### config.mk
export PLATFORM = ihp-sg13g2
export DESIGN_NAME = pc_fetch_unit_flat
export DESIGN_NICKNAME = d
export VERILOG_FILES = /design/src/rtl/fetch_pkg.sv /design/src/rtl/pc_fetch_unit_if.sv /design/src/rtl/opcode_class_decoder.sv /design/src/rtl/pc_fetch_unit.sv /design/src/flat_wrapper.sv
export SDC_FILE = /design/constraint.sdc
export NUM_CORES = 1
export LEC_CHECK = 0
export BUFFER_PORTS_ARGS = -buffer_cell sg13g2_buf_4
export CORE_UTILIZATION = 40
export CTS_CLUSTER_SIZE = 4
export DETAILED_ROUTE_END_ITERATION = 6
export HOLD_SLACK_MARGIN = 0.12
export PLACE_DENSITY = 0.65
export SYNTH_ARGS = -nofsm -noshare
export SYNTH_HDL_FRONTEND = slang
export SYNTH_HIERARCHICAL = 1
export SYNTH_SLANG_ARGS = --single-unit
### constraint.sdc
create_clock -name clk -period 1.55 [get_ports clk]
set_input_delay 0.155 -clock clk [delete_from_list [all_inputs] [get_ports clk]]
set_output_delay 0.155 -clock clk [all_outputs]
set_load 0.02 [all_outputs]
### src/rtl/fetch_pkg.sv
// Shared types and constants for the PC / instruction-fetch stage.
package fetch_pkg;

    localparam int unsigned DEF_PC_WIDTH     = 8;
    localparam int unsigned DEF_INSTR_WIDTH  = 16;
    localparam int unsigned DEF_OPCODE_WIDTH = 4;

    localparam int unsigned OP_ALU_LO = 0;
    localparam int unsigned OP_ALU_HI = 7;
    localparam int unsigned OP_LD     = 8;
    localparam int unsigned OP_ST     = 9;
    localparam int unsigned OP_JMP    = 10;
    localparam int unsigned OP_CJMP   = 11;

    typedef enum logic [1:0] {
        S_FETCH = 2'd0,
        S_LOAD  = 2'd1,
        S_ISSUE = 2'd2,
        S_HALT  = 2'd3
    } fetch_state_t;

endpackage

### src/rtl/pc_fetch_unit_if.sv
// Control-FSM / ROM side bundle of the fetch stage; master = controller+ROM, slave = fetch unit.
interface pc_fetch_unit_if #(
    parameter int unsigned PC_WIDTH    = fetch_pkg::DEF_PC_WIDTH,
    parameter int unsigned INSTR_WIDTH = fetch_pkg::DEF_INSTR_WIDTH
);
    logic                   enablePC;
    logic                   enableJUMP;
    logic                   enableCMPJUMP;
    logic                   nextInstruction;
    logic [INSTR_WIDTH-1:0] instrData;
    logic [PC_WIDTH-1:0]    instrAddr;
    logic [INSTR_WIDTH-1:0] instr;
    logic                   instrValid;
    logic                   alu;
    logic                   ld;
    logic                   st;
    logic                   jump;
    logic                   cmpJump;
    logic                   halted;

    modport master (
        output enablePC, enableJUMP, enableCMPJUMP, nextInstruction, instrData,
        input  instrAddr, instr, instrValid, alu, ld, st, jump, cmpJump, halted
    );

    modport slave (
        input  enablePC, enableJUMP, enableCMPJUMP, nextInstruction, instrData,
        output instrAddr, instr, instrValid, alu, ld, st, jump, cmpJump, halted
    );
endinterface

### src/rtl/opcode_class_decoder.sv
// Maps an opcode to its one-hot instruction class; opcodes above OP_CJMP flag illegal.
module opcode_class_decoder
    import fetch_pkg::*;
#(
    parameter int unsigned OPCODE_WIDTH = DEF_OPCODE_WIDTH
) (
    input  logic [OPCODE_WIDTH-1:0] i_opcode,
    input  logic                    i_valid,
    output logic                    o_alu,
    output logic                    o_ld,
    output logic                    o_st,
    output logic                    o_jump,
    output logic                    o_cmp_jump,
    output logic                    o_illegal
);

    always_comb begin
        o_alu      = 1'b0;
        o_ld       = 1'b0;
        o_st       = 1'b0;
        o_jump     = 1'b0;
        o_cmp_jump = 1'b0;
        o_illegal  = 1'b0;
        if (i_valid) begin
            if (i_opcode <= OPCODE_WIDTH'(OP_ALU_HI)) begin
                o_alu = 1'b1;
            end else if (i_opcode == OPCODE_WIDTH'(OP_LD)) begin
                o_ld = 1'b1;
            end else if (i_opcode == OPCODE_WIDTH'(OP_ST)) begin
                o_st = 1'b1;
            end else if (i_opcode == OPCODE_WIDTH'(OP_JMP)) begin
                o_jump = 1'b1;
            end else if (i_opcode == OPCODE_WIDTH'(OP_CJMP)) begin
                o_cmp_jump = 1'b1;
            end else begin
                o_illegal = 1'b1;
            end
        end
    end

endmodule

### src/rtl/pc_fetch_unit.sv
// PC register, synchronous-ROM fetch into IR, and class decode for the control FSM.
// FETCH_ILLEGAL_HALT_EN: illegal opcodes park the unit in S_HALT until reset instead of being skipped.
module pc_fetch_unit
    import fetch_pkg::*;
#(
    parameter int unsigned PC_WIDTH     = DEF_PC_WIDTH,
    parameter int unsigned INSTR_WIDTH  = DEF_INSTR_WIDTH,
    parameter int unsigned OPCODE_WIDTH = DEF_OPCODE_WIDTH
) (
    input  logic          clk,
    input  logic          reset,
    pc_fetch_unit_if.slave bus
);

    logic [PC_WIDTH-1:0]     r_pc;
    logic [INSTR_WIDTH-1:0]  r_ir;
    fetch_state_t            r_state;
    logic                    r_valid;

    logic [OPCODE_WIDTH-1:0] w_opcode;
    logic [PC_WIDTH-1:0]     w_target;
    logic [PC_WIDTH-1:0]     w_pc_inc;
    logic                    w_redirect;
    logic                    w_step;
    logic                    w_illegal;

    assign w_opcode   = r_ir[INSTR_WIDTH-1 -: OPCODE_WIDTH];
    assign w_target   = r_ir[PC_WIDTH-1:0];
    assign w_pc_inc   = r_pc + PC_WIDTH'(1);
    assign w_redirect = bus.enablePC & (bus.enableJUMP | bus.enableCMPJUMP);
    assign w_step     = bus.enablePC & bus.nextInstruction;

`ifdef FETCH_ILLEGAL_HALT_EN
    logic r_halted;
`endif

    // Sequencer: ROM data lands one cycle after the address, so FETCH -> LOAD -> ISSUE.
    always_ff @(posedge clk) begin
        if (reset) begin
            r_pc    <= '0;
            r_ir    <= '0;
            r_state <= S_FETCH;
            r_valid <= 1'b0;
`ifdef FETCH_ILLEGAL_HALT_EN
            r_halted <= 1'b0;
`endif
        end else begin
            case (r_state)
                S_FETCH: begin
                    r_state <= S_LOAD;
                end
                S_LOAD: begin
                    r_ir    <= bus.instrData;
                    r_state <= S_ISSUE;
                    r_valid <= 1'b1;
                end
                S_ISSUE: begin
                    if (w_illegal) begin
`ifdef FETCH_ILLEGAL_HALT_EN
                        r_state  <= S_HALT;
                        r_valid  <= 1'b0;
                        r_halted <= 1'b1;
`else
                        r_pc    <= w_pc_inc;
                        r_state <= S_FETCH;
                        r_valid <= 1'b0;
`endif
                    end else if (w_redirect) begin
                        r_pc    <= w_target;
                        r_state <= S_FETCH;
                        r_valid <= 1'b0;
                    end else if (w_step) begin
                        r_pc    <= w_pc_inc;
                        r_state <= S_FETCH;
                        r_valid <= 1'b0;
                    end
                end
                S_HALT: begin
`ifndef FETCH_ILLEGAL_HALT_EN
                    r_state <= S_FETCH;
                    r_valid <= 1'b0;
`endif
                end
                default: begin
                    r_state <= S_FETCH;
                    r_valid <= 1'b0;
                end
            endcase
        end
    end

    opcode_class_decoder #(
        .OPCODE_WIDTH (OPCODE_WIDTH)
    ) u_decoder (
        .i_opcode   (w_opcode),
        .i_valid    (r_valid),
        .o_alu      (bus.alu),
        .o_ld       (bus.ld),
        .o_st       (bus.st),
        .o_jump     (bus.jump),
        .o_cmp_jump (bus.cmpJump),
        .o_illegal  (w_illegal)
    );

    assign bus.instrAddr  = r_pc;
    assign bus.instr      = r_ir;
    assign bus.instrValid = r_valid;
`ifdef FETCH_ILLEGAL_HALT_EN
    assign bus.halted = r_halted;
`else
    assign bus.halted = 1'b0;
`endif

endmodule

### src/flat_wrapper.sv
// flat-port wrapper written by rule: the top's interface ports become plain ports
module pc_fetch_unit_flat import fetch_pkg::*;
#(
    parameter int unsigned PC_WIDTH     = DEF_PC_WIDTH,
    parameter int unsigned INSTR_WIDTH  = DEF_INSTR_WIDTH,
    parameter int unsigned OPCODE_WIDTH = DEF_OPCODE_WIDTH
)
  (clk, reset, bus_enablePC, bus_enableJUMP, bus_enableCMPJUMP, bus_nextInstruction, bus_instrData, bus_instrAddr, bus_instr, bus_instrValid, bus_alu, bus_ld, bus_st, bus_jump, bus_cmpJump, bus_halted);
  pc_fetch_unit_if #(.PC_WIDTH(PC_WIDTH), .INSTR_WIDTH(INSTR_WIDTH)) bus_i ();
  input  logic clk;
  input  logic reset;
  input wire logic [$bits(bus_i.enablePC)-1:0] bus_enablePC;
  input wire logic [$bits(bus_i.enableJUMP)-1:0] bus_enableJUMP;
  input wire logic [$bits(bus_i.enableCMPJUMP)-1:0] bus_enableCMPJUMP;
  input wire logic [$bits(bus_i.nextInstruction)-1:0] bus_nextInstruction;
  input wire logic [$bits(bus_i.instrData)-1:0] bus_instrData;
  output wire logic [$bits(bus_i.instrAddr)-1:0] bus_instrAddr;
  output wire logic [$bits(bus_i.instr)-1:0] bus_instr;
  output wire logic [$bits(bus_i.instrValid)-1:0] bus_instrValid;
  output wire logic [$bits(bus_i.alu)-1:0] bus_alu;
  output wire logic [$bits(bus_i.ld)-1:0] bus_ld;
  output wire logic [$bits(bus_i.st)-1:0] bus_st;
  output wire logic [$bits(bus_i.jump)-1:0] bus_jump;
  output wire logic [$bits(bus_i.cmpJump)-1:0] bus_cmpJump;
  output wire logic [$bits(bus_i.halted)-1:0] bus_halted;
  assign bus_i.enablePC = bus_enablePC;
  assign bus_i.enableJUMP = bus_enableJUMP;
  assign bus_i.enableCMPJUMP = bus_enableCMPJUMP;
  assign bus_i.nextInstruction = bus_nextInstruction;
  assign bus_i.instrData = bus_instrData;
  assign bus_instrAddr = bus_i.instrAddr;
  assign bus_instr = bus_i.instr;
  assign bus_instrValid = bus_i.instrValid;
  assign bus_alu = bus_i.alu;
  assign bus_ld = bus_i.ld;
  assign bus_st = bus_i.st;
  assign bus_jump = bus_i.jump;
  assign bus_cmpJump = bus_i.cmpJump;
  assign bus_halted = bus_i.halted;
  pc_fetch_unit #(.PC_WIDTH(PC_WIDTH), .INSTR_WIDTH(INSTR_WIDTH), .OPCODE_WIDTH(OPCODE_WIDTH)) u_core (.clk(clk), .reset(reset), .bus(bus_i));
endmodule
==> results.txt, run 1 <==
status: finished clean
Worst path top cell family by delay: simple AND/OR/NAND/NOR gates
initial drt markers: 42
Core Rows: 21
clk buf depth: 2
DR WL/cell: 21.5 um
crit-path max cell delay: 220 ps
Psw: 0.274 mW
multi-input logic area: 0.00121 sq mm
Mapped Cells: 176
Final Hold Vio Count: 0
pwr/cell area: 393 mW/mm^2
Hold Buf Count CTS: 2
register area: 0.00132 sq mm
core area: 0.00648 sq mm
Die Ht: 117 um
Post-Syn Area: 0.00271 sq mm
Tap Cells: 0
sequential share of power: 67.9%
GP Congestion: 0.492
actual slew at the worst max-slew pin: 200 ps
overall power: 1.49 mW
vias per std cell: 5.40
hpwl dp: 4550 um
Peak VDD IR: 0.00318 V
Worst Path Required: 1630 ps
crit path cell chain: and3_1, or4_1, nand3_1, buf_1, o21ai_1, a21oi_1
Leak: 185 nW
gr usage total: 5.87%
Comb power frac: 14.2%
post-CTS setup buffers: 0
reg2reg start: u_core/bus.instrValid$_SDFFE_PP0P_
clock-pin slew on the worst setup and hold paths: 50 ps
Clock Latency Late Sink: 190 ps
Routed WL: 5740 um
Worst R2R End: u_core/bus.instrAddr[2]$_SDFFE_PP0P_
crit path kind: flop to flop
first-pass GRT wire length: 9060 um
largest net degree at the start of global routing: 9
DRT antenna net count: 0
Layout area overhead: 39.4%
RSZ-0062 raised after global routing: no
max_cap viols: 0
worst hold stages: 3
CP max-delay cell: dfrbpq_1
final setup fails: 0
Filler cells: 383
worst reg2reg path depth: 6
max-fanout violation count: 0
CTS resizes: 0
Slew Viols, Final: 0
Initial Util: 41.8%
Ys Warns: 5
fraction of layout cells with a size suffix above 1: 23.2%
Seq cells post-synth: 27
worst-path fanout max: 5
Worst Skew: 1.65 ps
register area share after synthesis: 48.8%
final antenna diode count: 0
synth top area cells: dfrbpq_1, a21oi_1, nand2_1, o21ai_1, a22oi_1
CTS HTree Levels: 2
initial antenna violation count: 0
vias in the first global route: 1,455
dpl cells: 255
nets@finish: 290
CTS tree: built
Internal Pwr Total: 1.21 mW
Worst Slack Setup Final: 457 ps
Fmax: 0.915 GHz
Synth top area share: 48.8%
critical path depth: 6
fin cells: 267
port bufs: 51
Worst slew margin: 92.0%
CP startpoint: u_core/bus.instrValid$_SDFFE_PP0P_
drt drc: 0
worst slack, placed: 471 ps
synthesized area per cell: 15.4 sq um
Ports: 53
setup TNS: 0 ps
main flop type after synthesis: dfrbpq_1
Startpoint Class: flop
routed via count: 1,442
Final min period: 1090 ps
Die Wd: 117 um
GRT overflow: 0
crit path DAT: 1170 ps
Buffers & Inverters on Critical Path: 1
full die area: 0.0138 sq mm
clk sink count: 27
CTS Root Cell: buf_4
fin crit share: 70.5%
class of the worst hold path: input pin to flop
CTS Buf Count: 5
switching fraction of total power: 18.4%
Critical Path End Type: flop
Unique masters post-synth: 28
Setup crit end: u_core/bus.instrAddr[2]$_SDFFE_PP0P_
drt first pass iters: 4
dominant cell type by area after synthesis: dfrbpq_1
Clock Power Share: 17.9%
FF-to-FF setup slack: 460 ps
power by group through the flow:
stage,logic (mW),registers [mW],clock network (mW)
floorplan,0.0936,1.04,0
global placement,0.202,1.02,0
detailed placement,0.203,1.02,0
CTS,0.207,1.01,0.277
global route,0.233,1.01,0.301
finish,0.211,1.01,0.266
worst min-delay path by stage:
| stage | from | endpoint | slack, ps |
|---|---|---|---|
| 4_1_cts | reset | u_core/bus.instrAddr[2]$_SDFFE_PP0P_ | 120 |
| 6_report | bus_instrData[8] | u_core/bus.instr[8]$_SDFFE_PP0P_ | 130 |
| 3_5_place_dp | u_core/bus.instr[9]$_SDFFE_PP0P_ | u_core/bus.instr[9]$_SDFFE_PP0P_ | 300 |
| 2_1_floorplan | bus_instrData[0] | u_core/bus.instr[0]$_SDFFE_PP0P_ | 260 |
| 3_3_place_gp | u_core/bus.instr[9]$_SDFFE_PP0P_ | u_core/bus.instr[9]$_SDFFE_PP0P_ | 290 |
| 5_1_grt | bus_instrData[14] | u_core/bus.instr[14]$_SDFFE_PP0P_ | 120 |
Yosys cell counts (all sizes together), types with 2 or more instances:
| cell type | count |
|---|---|
| nand2 | 32 |
| a21oi | 30 |
| dfrbpq | 27 |
| o21ai | 14 |
| buf | 12 |
| a22oi | 9 |
| nor2b | 8 |
| and2 | 6 |
| inv | 5 |
| nor3 | 5 |
| a21o | 4 |
| nand2b | 4 |
| nand3 | 4 |
| nand3b | 4 |
| and3 | 3 |
| nor2 | 2 |
| or2 | 2 |
layout make-up:
class                   instances  area share (%)
flip-flops and latches         27            35.0
clock buffers                   5            1.92
multi-input cells             130            32.0
inverters                       5           0.720
tie cells                      28            5.38
clock inverters                 1           0.144
repair buffers                 71            24.9
registers in the layout (all words and copies together) (netlist names):
| register | flops |
|---|---|
| u_core/r_state | 2 |
| u_core/bus.instrAddr | 8 |
| u_core/bus.instrValid | 1 |
| u_core/bus.instr | 16 |
through the flow:
step	util, %	instance area (sq um)	hold slack, ps
2_1_floorplan	-	2900	261
3_5_place_dp	55.6	3600	297
4_1_cts	57.3	3710	121
5_1_grt	58.3	3780	121
3_3_place_gp	55.6	3600	293
6_report	58.3	3780	128
placed cells by master (no fill, tap or decap), drive strengths merged, types with 5 or more instances in the layout:
cell         netlist  routed
nor3               5       5
inv                5       6
nand2             32      32
a22oi              9       9
dfrbpq            27      27
dlygate4sd3        0       6
buf               12      70
nor2b              8       8
tiehi              1      27
and2               6       6
o21ai             14      14
a21oi             30      30
kinds of logic after synthesis:
| group | Yosys count | share of synthesized area (%) |
|---|---|---|
| buf+inv | 17 | 6.09 |
| other cells | 2 | 0.536 |
| simple gates | 73 | 24.4 |
| flops | 27 | 48.8 |
| compound gates | 57 | 20.2 |
tightest hold or removal path, stage by stage:
cell and delay, ps:
buf_4 60, nand2_1 30, a21oi_1 50
layer usage:
| layer | vias to the layer above | routed length, um | GRT usage [%] |
|---|---|---|---|
| Metal1 | 785 | - | - |
| Metal2 | 634 | 3220 | 15.5 |
| Metal3 | 23 | 2400 | 8.83 |
| Metal4 | 0 | 119 | 0 |
| Metal5 | - | 0 | 0 |
No activity file was read; power rests on OpenSTA's default activity.
==> run 2, diff against run 1 <==
- ABC_AREA: not set -> 1
- PLACE_DENSITY: 0.65 -> 0.66
- clock period: 1.55 -> 1.07 ns (I/O delays scaled with it)
==> results.txt, run 2 <==
gr usage total: 5.53% (was 5.87%)
main flop type after synthesis: dfrbpq_1 (unchanged)
Ports: 53 (unchanged)
number of flip-flops under the largest register name: 16 (unchanged)
overall power: 2.30 mW (was 1.49 mW)
first-pass GRT wire length: 7980 um (was 9060 um)
Worst path top cell family by delay: simple AND/OR/NAND/NOR gates (unchanged)
Buffers & Inverters on Critical Path: 0 (was 1)
sequential share of power: 65.4% (was 67.9%)
GP Congestion: 0.492 (about the same)
Core Rows: 20 (was 21)
Filler cells: 329 (was 383)
Clock Latency Late Sink: 200 ps (was 190 ps)
Startpoint Class: flop (unchanged)
worst-path fanout max: 4 (was 5)
synth cell count leaders: dfrbpq_1, a21oi_1, inv_1, o21ai_1, nand2_1 (was nand2_1, a21oi_1, dfrbpq_1)
crit path DAT: 1040 ps (was 1170 ps)
register area share after synthesis: 52.1% (was 48.8%)
routed via count: 1,295 (was 1,442)
worst slack, placed: 88.3 ps (was 471 ps)
Endpoint, Worst Hold: u_core/r_state[1]$_SDFFE_PP0P_ (was u_core/bus.instr[8]$_SDFFE_PP0P_)
max-fanout violation count: 0 (unchanged)
Final min period: 963 ps (was 1090 ps)
switching fraction of total power: 19.2% (was 18.4%)
min-delay src: bus_enablePC (was bus_instrData[8])
Metal3 WL: 2130 um (was 2400 um)
worst hold stages: 6 (was 3)
Synth top area share: 52.1% (was 48.8%)
Internal Pwr Total: 1.86 mW (was 1.21 mW)
actual slew at the worst max-slew pin: 161 ps (was 200 ps)
Tap Cells: 0 (unchanged)
Final Hold Vio Count: 0 (unchanged)
Leak: 155 nW (was 185 nW)
crit-path max cell delay: 210 ps (was 220 ps)
Worst Path Required: 1150 ps (was 1630 ps)
core area: 0.00599 sq mm (was 0.00648 sq mm)
Worst slew margin: 93.6% (was 92.0%)
most frequent cells in the layout: buf_4, tiehi, a21oi_1, inv_1, dfrbpq_1 (was buf_4, nand2_1, a21oi_1, dfrbpq_1, tiehi)
Psw: 0.442 mW (was 0.274 mW)
GRT overflow: 0 (unchanged)
Slew Viols, Final: 0 (unchanged)
crit path cell chain: nand2_2, nor3_2, nand3_1, nand2_1, nand2_2, a21oi_2, nor2b_1 (was and3_1, or4_1, nand3_1, buf_1, o21ai_1, a21oi_1)
Critical Path End Type: flop (unchanged)
CTS Buf Count: 5 (unchanged)
setup TNS: 0 ps (unchanged)
CTS tree: built (unchanged)
reg2reg start: u_core/bus.instrAddr[0]$_SDFFE_PP0P_ (was u_core/bus.instrValid$_SDFFE_PP0P_)
status: finished clean (unchanged)
Post-Syn Area: 0.00254 sq mm (was 0.00271 sq mm)
Ys Warns: 5 (unchanged)
Seq cells post-synth: 27 (unchanged)
Clock Power Share: 16.6% (was 17.9%)
Routed WL: 5080 um (was 5740 um)
clock-pin slew on the worst setup and hold paths: 50 ps (about the same)
hpwl dp: 3920 um (was 4550 um)
Routed Metal4 length: 2 um (was 119 um)
synthesized area per cell: 15.0 sq um (was 15.4 sq um)
Worst Slack Setup Final: 107 ps (was 457 ps)
fraction of layout cells with a size suffix above 1: 28.7% (was 23.2%)
Layout area overhead: 54.3% (was 39.4%)
class of the worst hold path: input pin to flop (unchanged)
initial drt markers: 48 (was 42)
Die Ht: 115 um (was 117 um)
CP max-delay cell: dfrbpq_2 (was dfrbpq_1)
final setup fails: 0 (unchanged)
commonest non-fill, non-tap cell in the layout: buf_4 (unchanged)
drt first pass iters: 4 (unchanged)
nets@finish: 302 (was 290)
most used cell, CP: nand2_2
CTS Root Cell: buf_4 (unchanged)
worst reg2reg path depth: 7 (was 6)
FF-to-FF setup slack: 110 ps (was 460 ps)
Fmax: 1.04 GHz (was 0.915 GHz)
Peak VDD IR: 0.00688 V (was 0.00318 V)
pwr/cell area: 588 mW/mm^2 (was 393 mW/mm^2)
clk buf depth: 2 (unchanged)
dominant cell type by area after synthesis: dfrbpq_1 (unchanged)
max_cap viols: 0 (unchanged)
Mapped Cells: 169 (was 176)
port bufs: 51 (unchanged)
drt drc: 0 (unchanged)
RSZ-0062 raised after global routing: no (unchanged)
full die area: 0.0131 sq mm (was 0.0138 sq mm)
fin crit share: 90.0% (was 70.5%)
vias in the first global route: 1,357 (was 1,455)
Layout Utilization: 65.4% (was 58.3%)
Worst Skew: 4.09 ps (was 1.65 ps)
Worst R2R End: u_core/bus.instrAddr[6]$_SDFFE_PP0P_ (was u_core/bus.instrAddr[2]$_SDFFE_PP0P_)
WL Metal2: 2950 um (was 3220 um)
Initial Util: 42.4% (was 41.8%)
clk sink count: 27 (unchanged)
DR WL/cell: 18.2 um (was 21.5 um)
synth top area cells: dfrbpq_1, a21oi_1, o21ai_1, inv_1, nand2_1 (was dfrbpq_1, a21oi_1, nand2_1, o21ai_1, a22oi_1)
CTS HTree Levels: 2 (unchanged)
Comb power frac: 17.9% (was 14.2%)
initial antenna violation count: 0 (unchanged)
vias per std cell: 4.64 (was 5.40)
Die Wd: 115 um (was 117 um)
hold slack: 239 ps (was 128 ps)
largest net degree at the start of global routing: 9 (unchanged)
DRT antenna net count: 0 (unchanged)
Unique masters post-synth: 26 (was 28)
crit path kind: flop to flop (unchanged)
final antenna diode count: 0 (unchanged)
most frequent cell after synthesis: dfrbpq_1 (was nand2_1)
## run 2: cell count changes in the layout (fill, tap and decap cells not counted), moves of 3 or more
cell / before / now
nand2_2: 0 / 3
and2_1: 5 / 0
o21ai_1: 14 / 24
nand3b_1: 4 / 0
a22oi_1: 9 / 0
nor2_1: 2 / 7
inv_4: 0 / 3
buf_2: 0 / 3
a21o_1: 4 / 0
inv_2: 0 / 3
nand2_1: 32 / 16
a21oi_1: 30 / 26
inv_1: 6 / 25
dlygate4sd3_1: 6 / 17
## run 2: how the worst max path moves through the flow
stage          slack [ps]                            startpoint                              endpoint  cells after the start
2_1_floorplan          60    u_core/bus.instrValid$_SDFFE_PP0P_  u_core/bus.instrAddr[5]$_SDFFE_PP0P_                      6
4_1_cts                70     u_core/bus.instr[15]$_SDFFE_PP0P_  u_core/bus.instrAddr[5]$_SDFFE_PP0P_                      7
5_1_grt                 9  u_core/bus.instrAddr[0]$_SDFFE_PP0P_  u_core/bus.instrAddr[6]$_SDFFE_PP0P_                      7
6_report              110  u_core/bus.instrAddr[0]$_SDFFE_PP0P_  u_core/bus.instrAddr[6]$_SDFFE_PP0P_                      7
3_3_place_gp          100  u_core/bus.instrAddr[0]$_SDFFE_PP0P_  u_core/bus.instrAddr[6]$_SDFFE_PP0P_                      7
3_5_place_dp           90     u_core/bus.instr[15]$_SDFFE_PP0P_  u_core/bus.instrAddr[5]$_SDFFE_PP0P_                      7
## run 2: power groups by stage
| stage | sequential [mW] | clock, mW | combinational [mW] |
|---|---|---|---|
| floorplan | 1.56 | 0 | 0.141 |
| global placement | 1.52 | 0 | 0.370 |
| detailed placement | 1.52 | 0 | 0.370 |
| CTS | 1.50 | 0.402 | 0.410 |
| global route | 1.51 | 0.434 | 0.449 |
| finish | 1.50 | 0.383 | 0.413 |
## run 2: cell type report
class	count	area (sq um)	share of cell area (%)
clock buffer	5	72.6	1.85
multi-input combinational	103	942	24.1
tie	28	203	5.19
clock inverter	1	5.44	0.139
timing repair buffer	85	1180	30.1
inverter	30	185	4.73
sequential	27	1330	33.9
## run 2: through the flow
stage | area [sq um] | instances
floorplan | 2730 | 195
global placement | 3530 | 254
detailed placement | 3530 | 254
CTS | 3890 | 277
global route | 3910 | 279
finish | 3910 | 279
## run 2: timing repair
action	4_1_cts	5_1_grt
gates resized for setup	0	3
setup endpoints to repair	0	4
setup buffers	0	2
hold endpoints to repair	19	0
hold buffers	17	0
## run 2: worst register-to-register path: stages, from the launching register on
cell and delay, ps:
dfrbpq_2 210, nand2_2 70, nor3_2 150, nand3_1 140
nand2_1 60, nand2_2 60, a21oi_2 60, nor2b_1 90
## run 2: cell families after synthesis
family,Yosys count,share of synthesized area (%)
and+or+nand+nor,52,18.5
buffers and inverters,37,10.3
DFF,27,52.1
AOI/OAI and AO/OA,51,18.5
other,2,0.572
## run 2: metal layers
layer	vias to the layer above	global-route usage (%)	share of wire (%)
Metal4	0	0	0.039
Metal5	-	0	0
Metal2	535	13.8	58
Metal1	758	-	-
Metal3	2	8.84	42
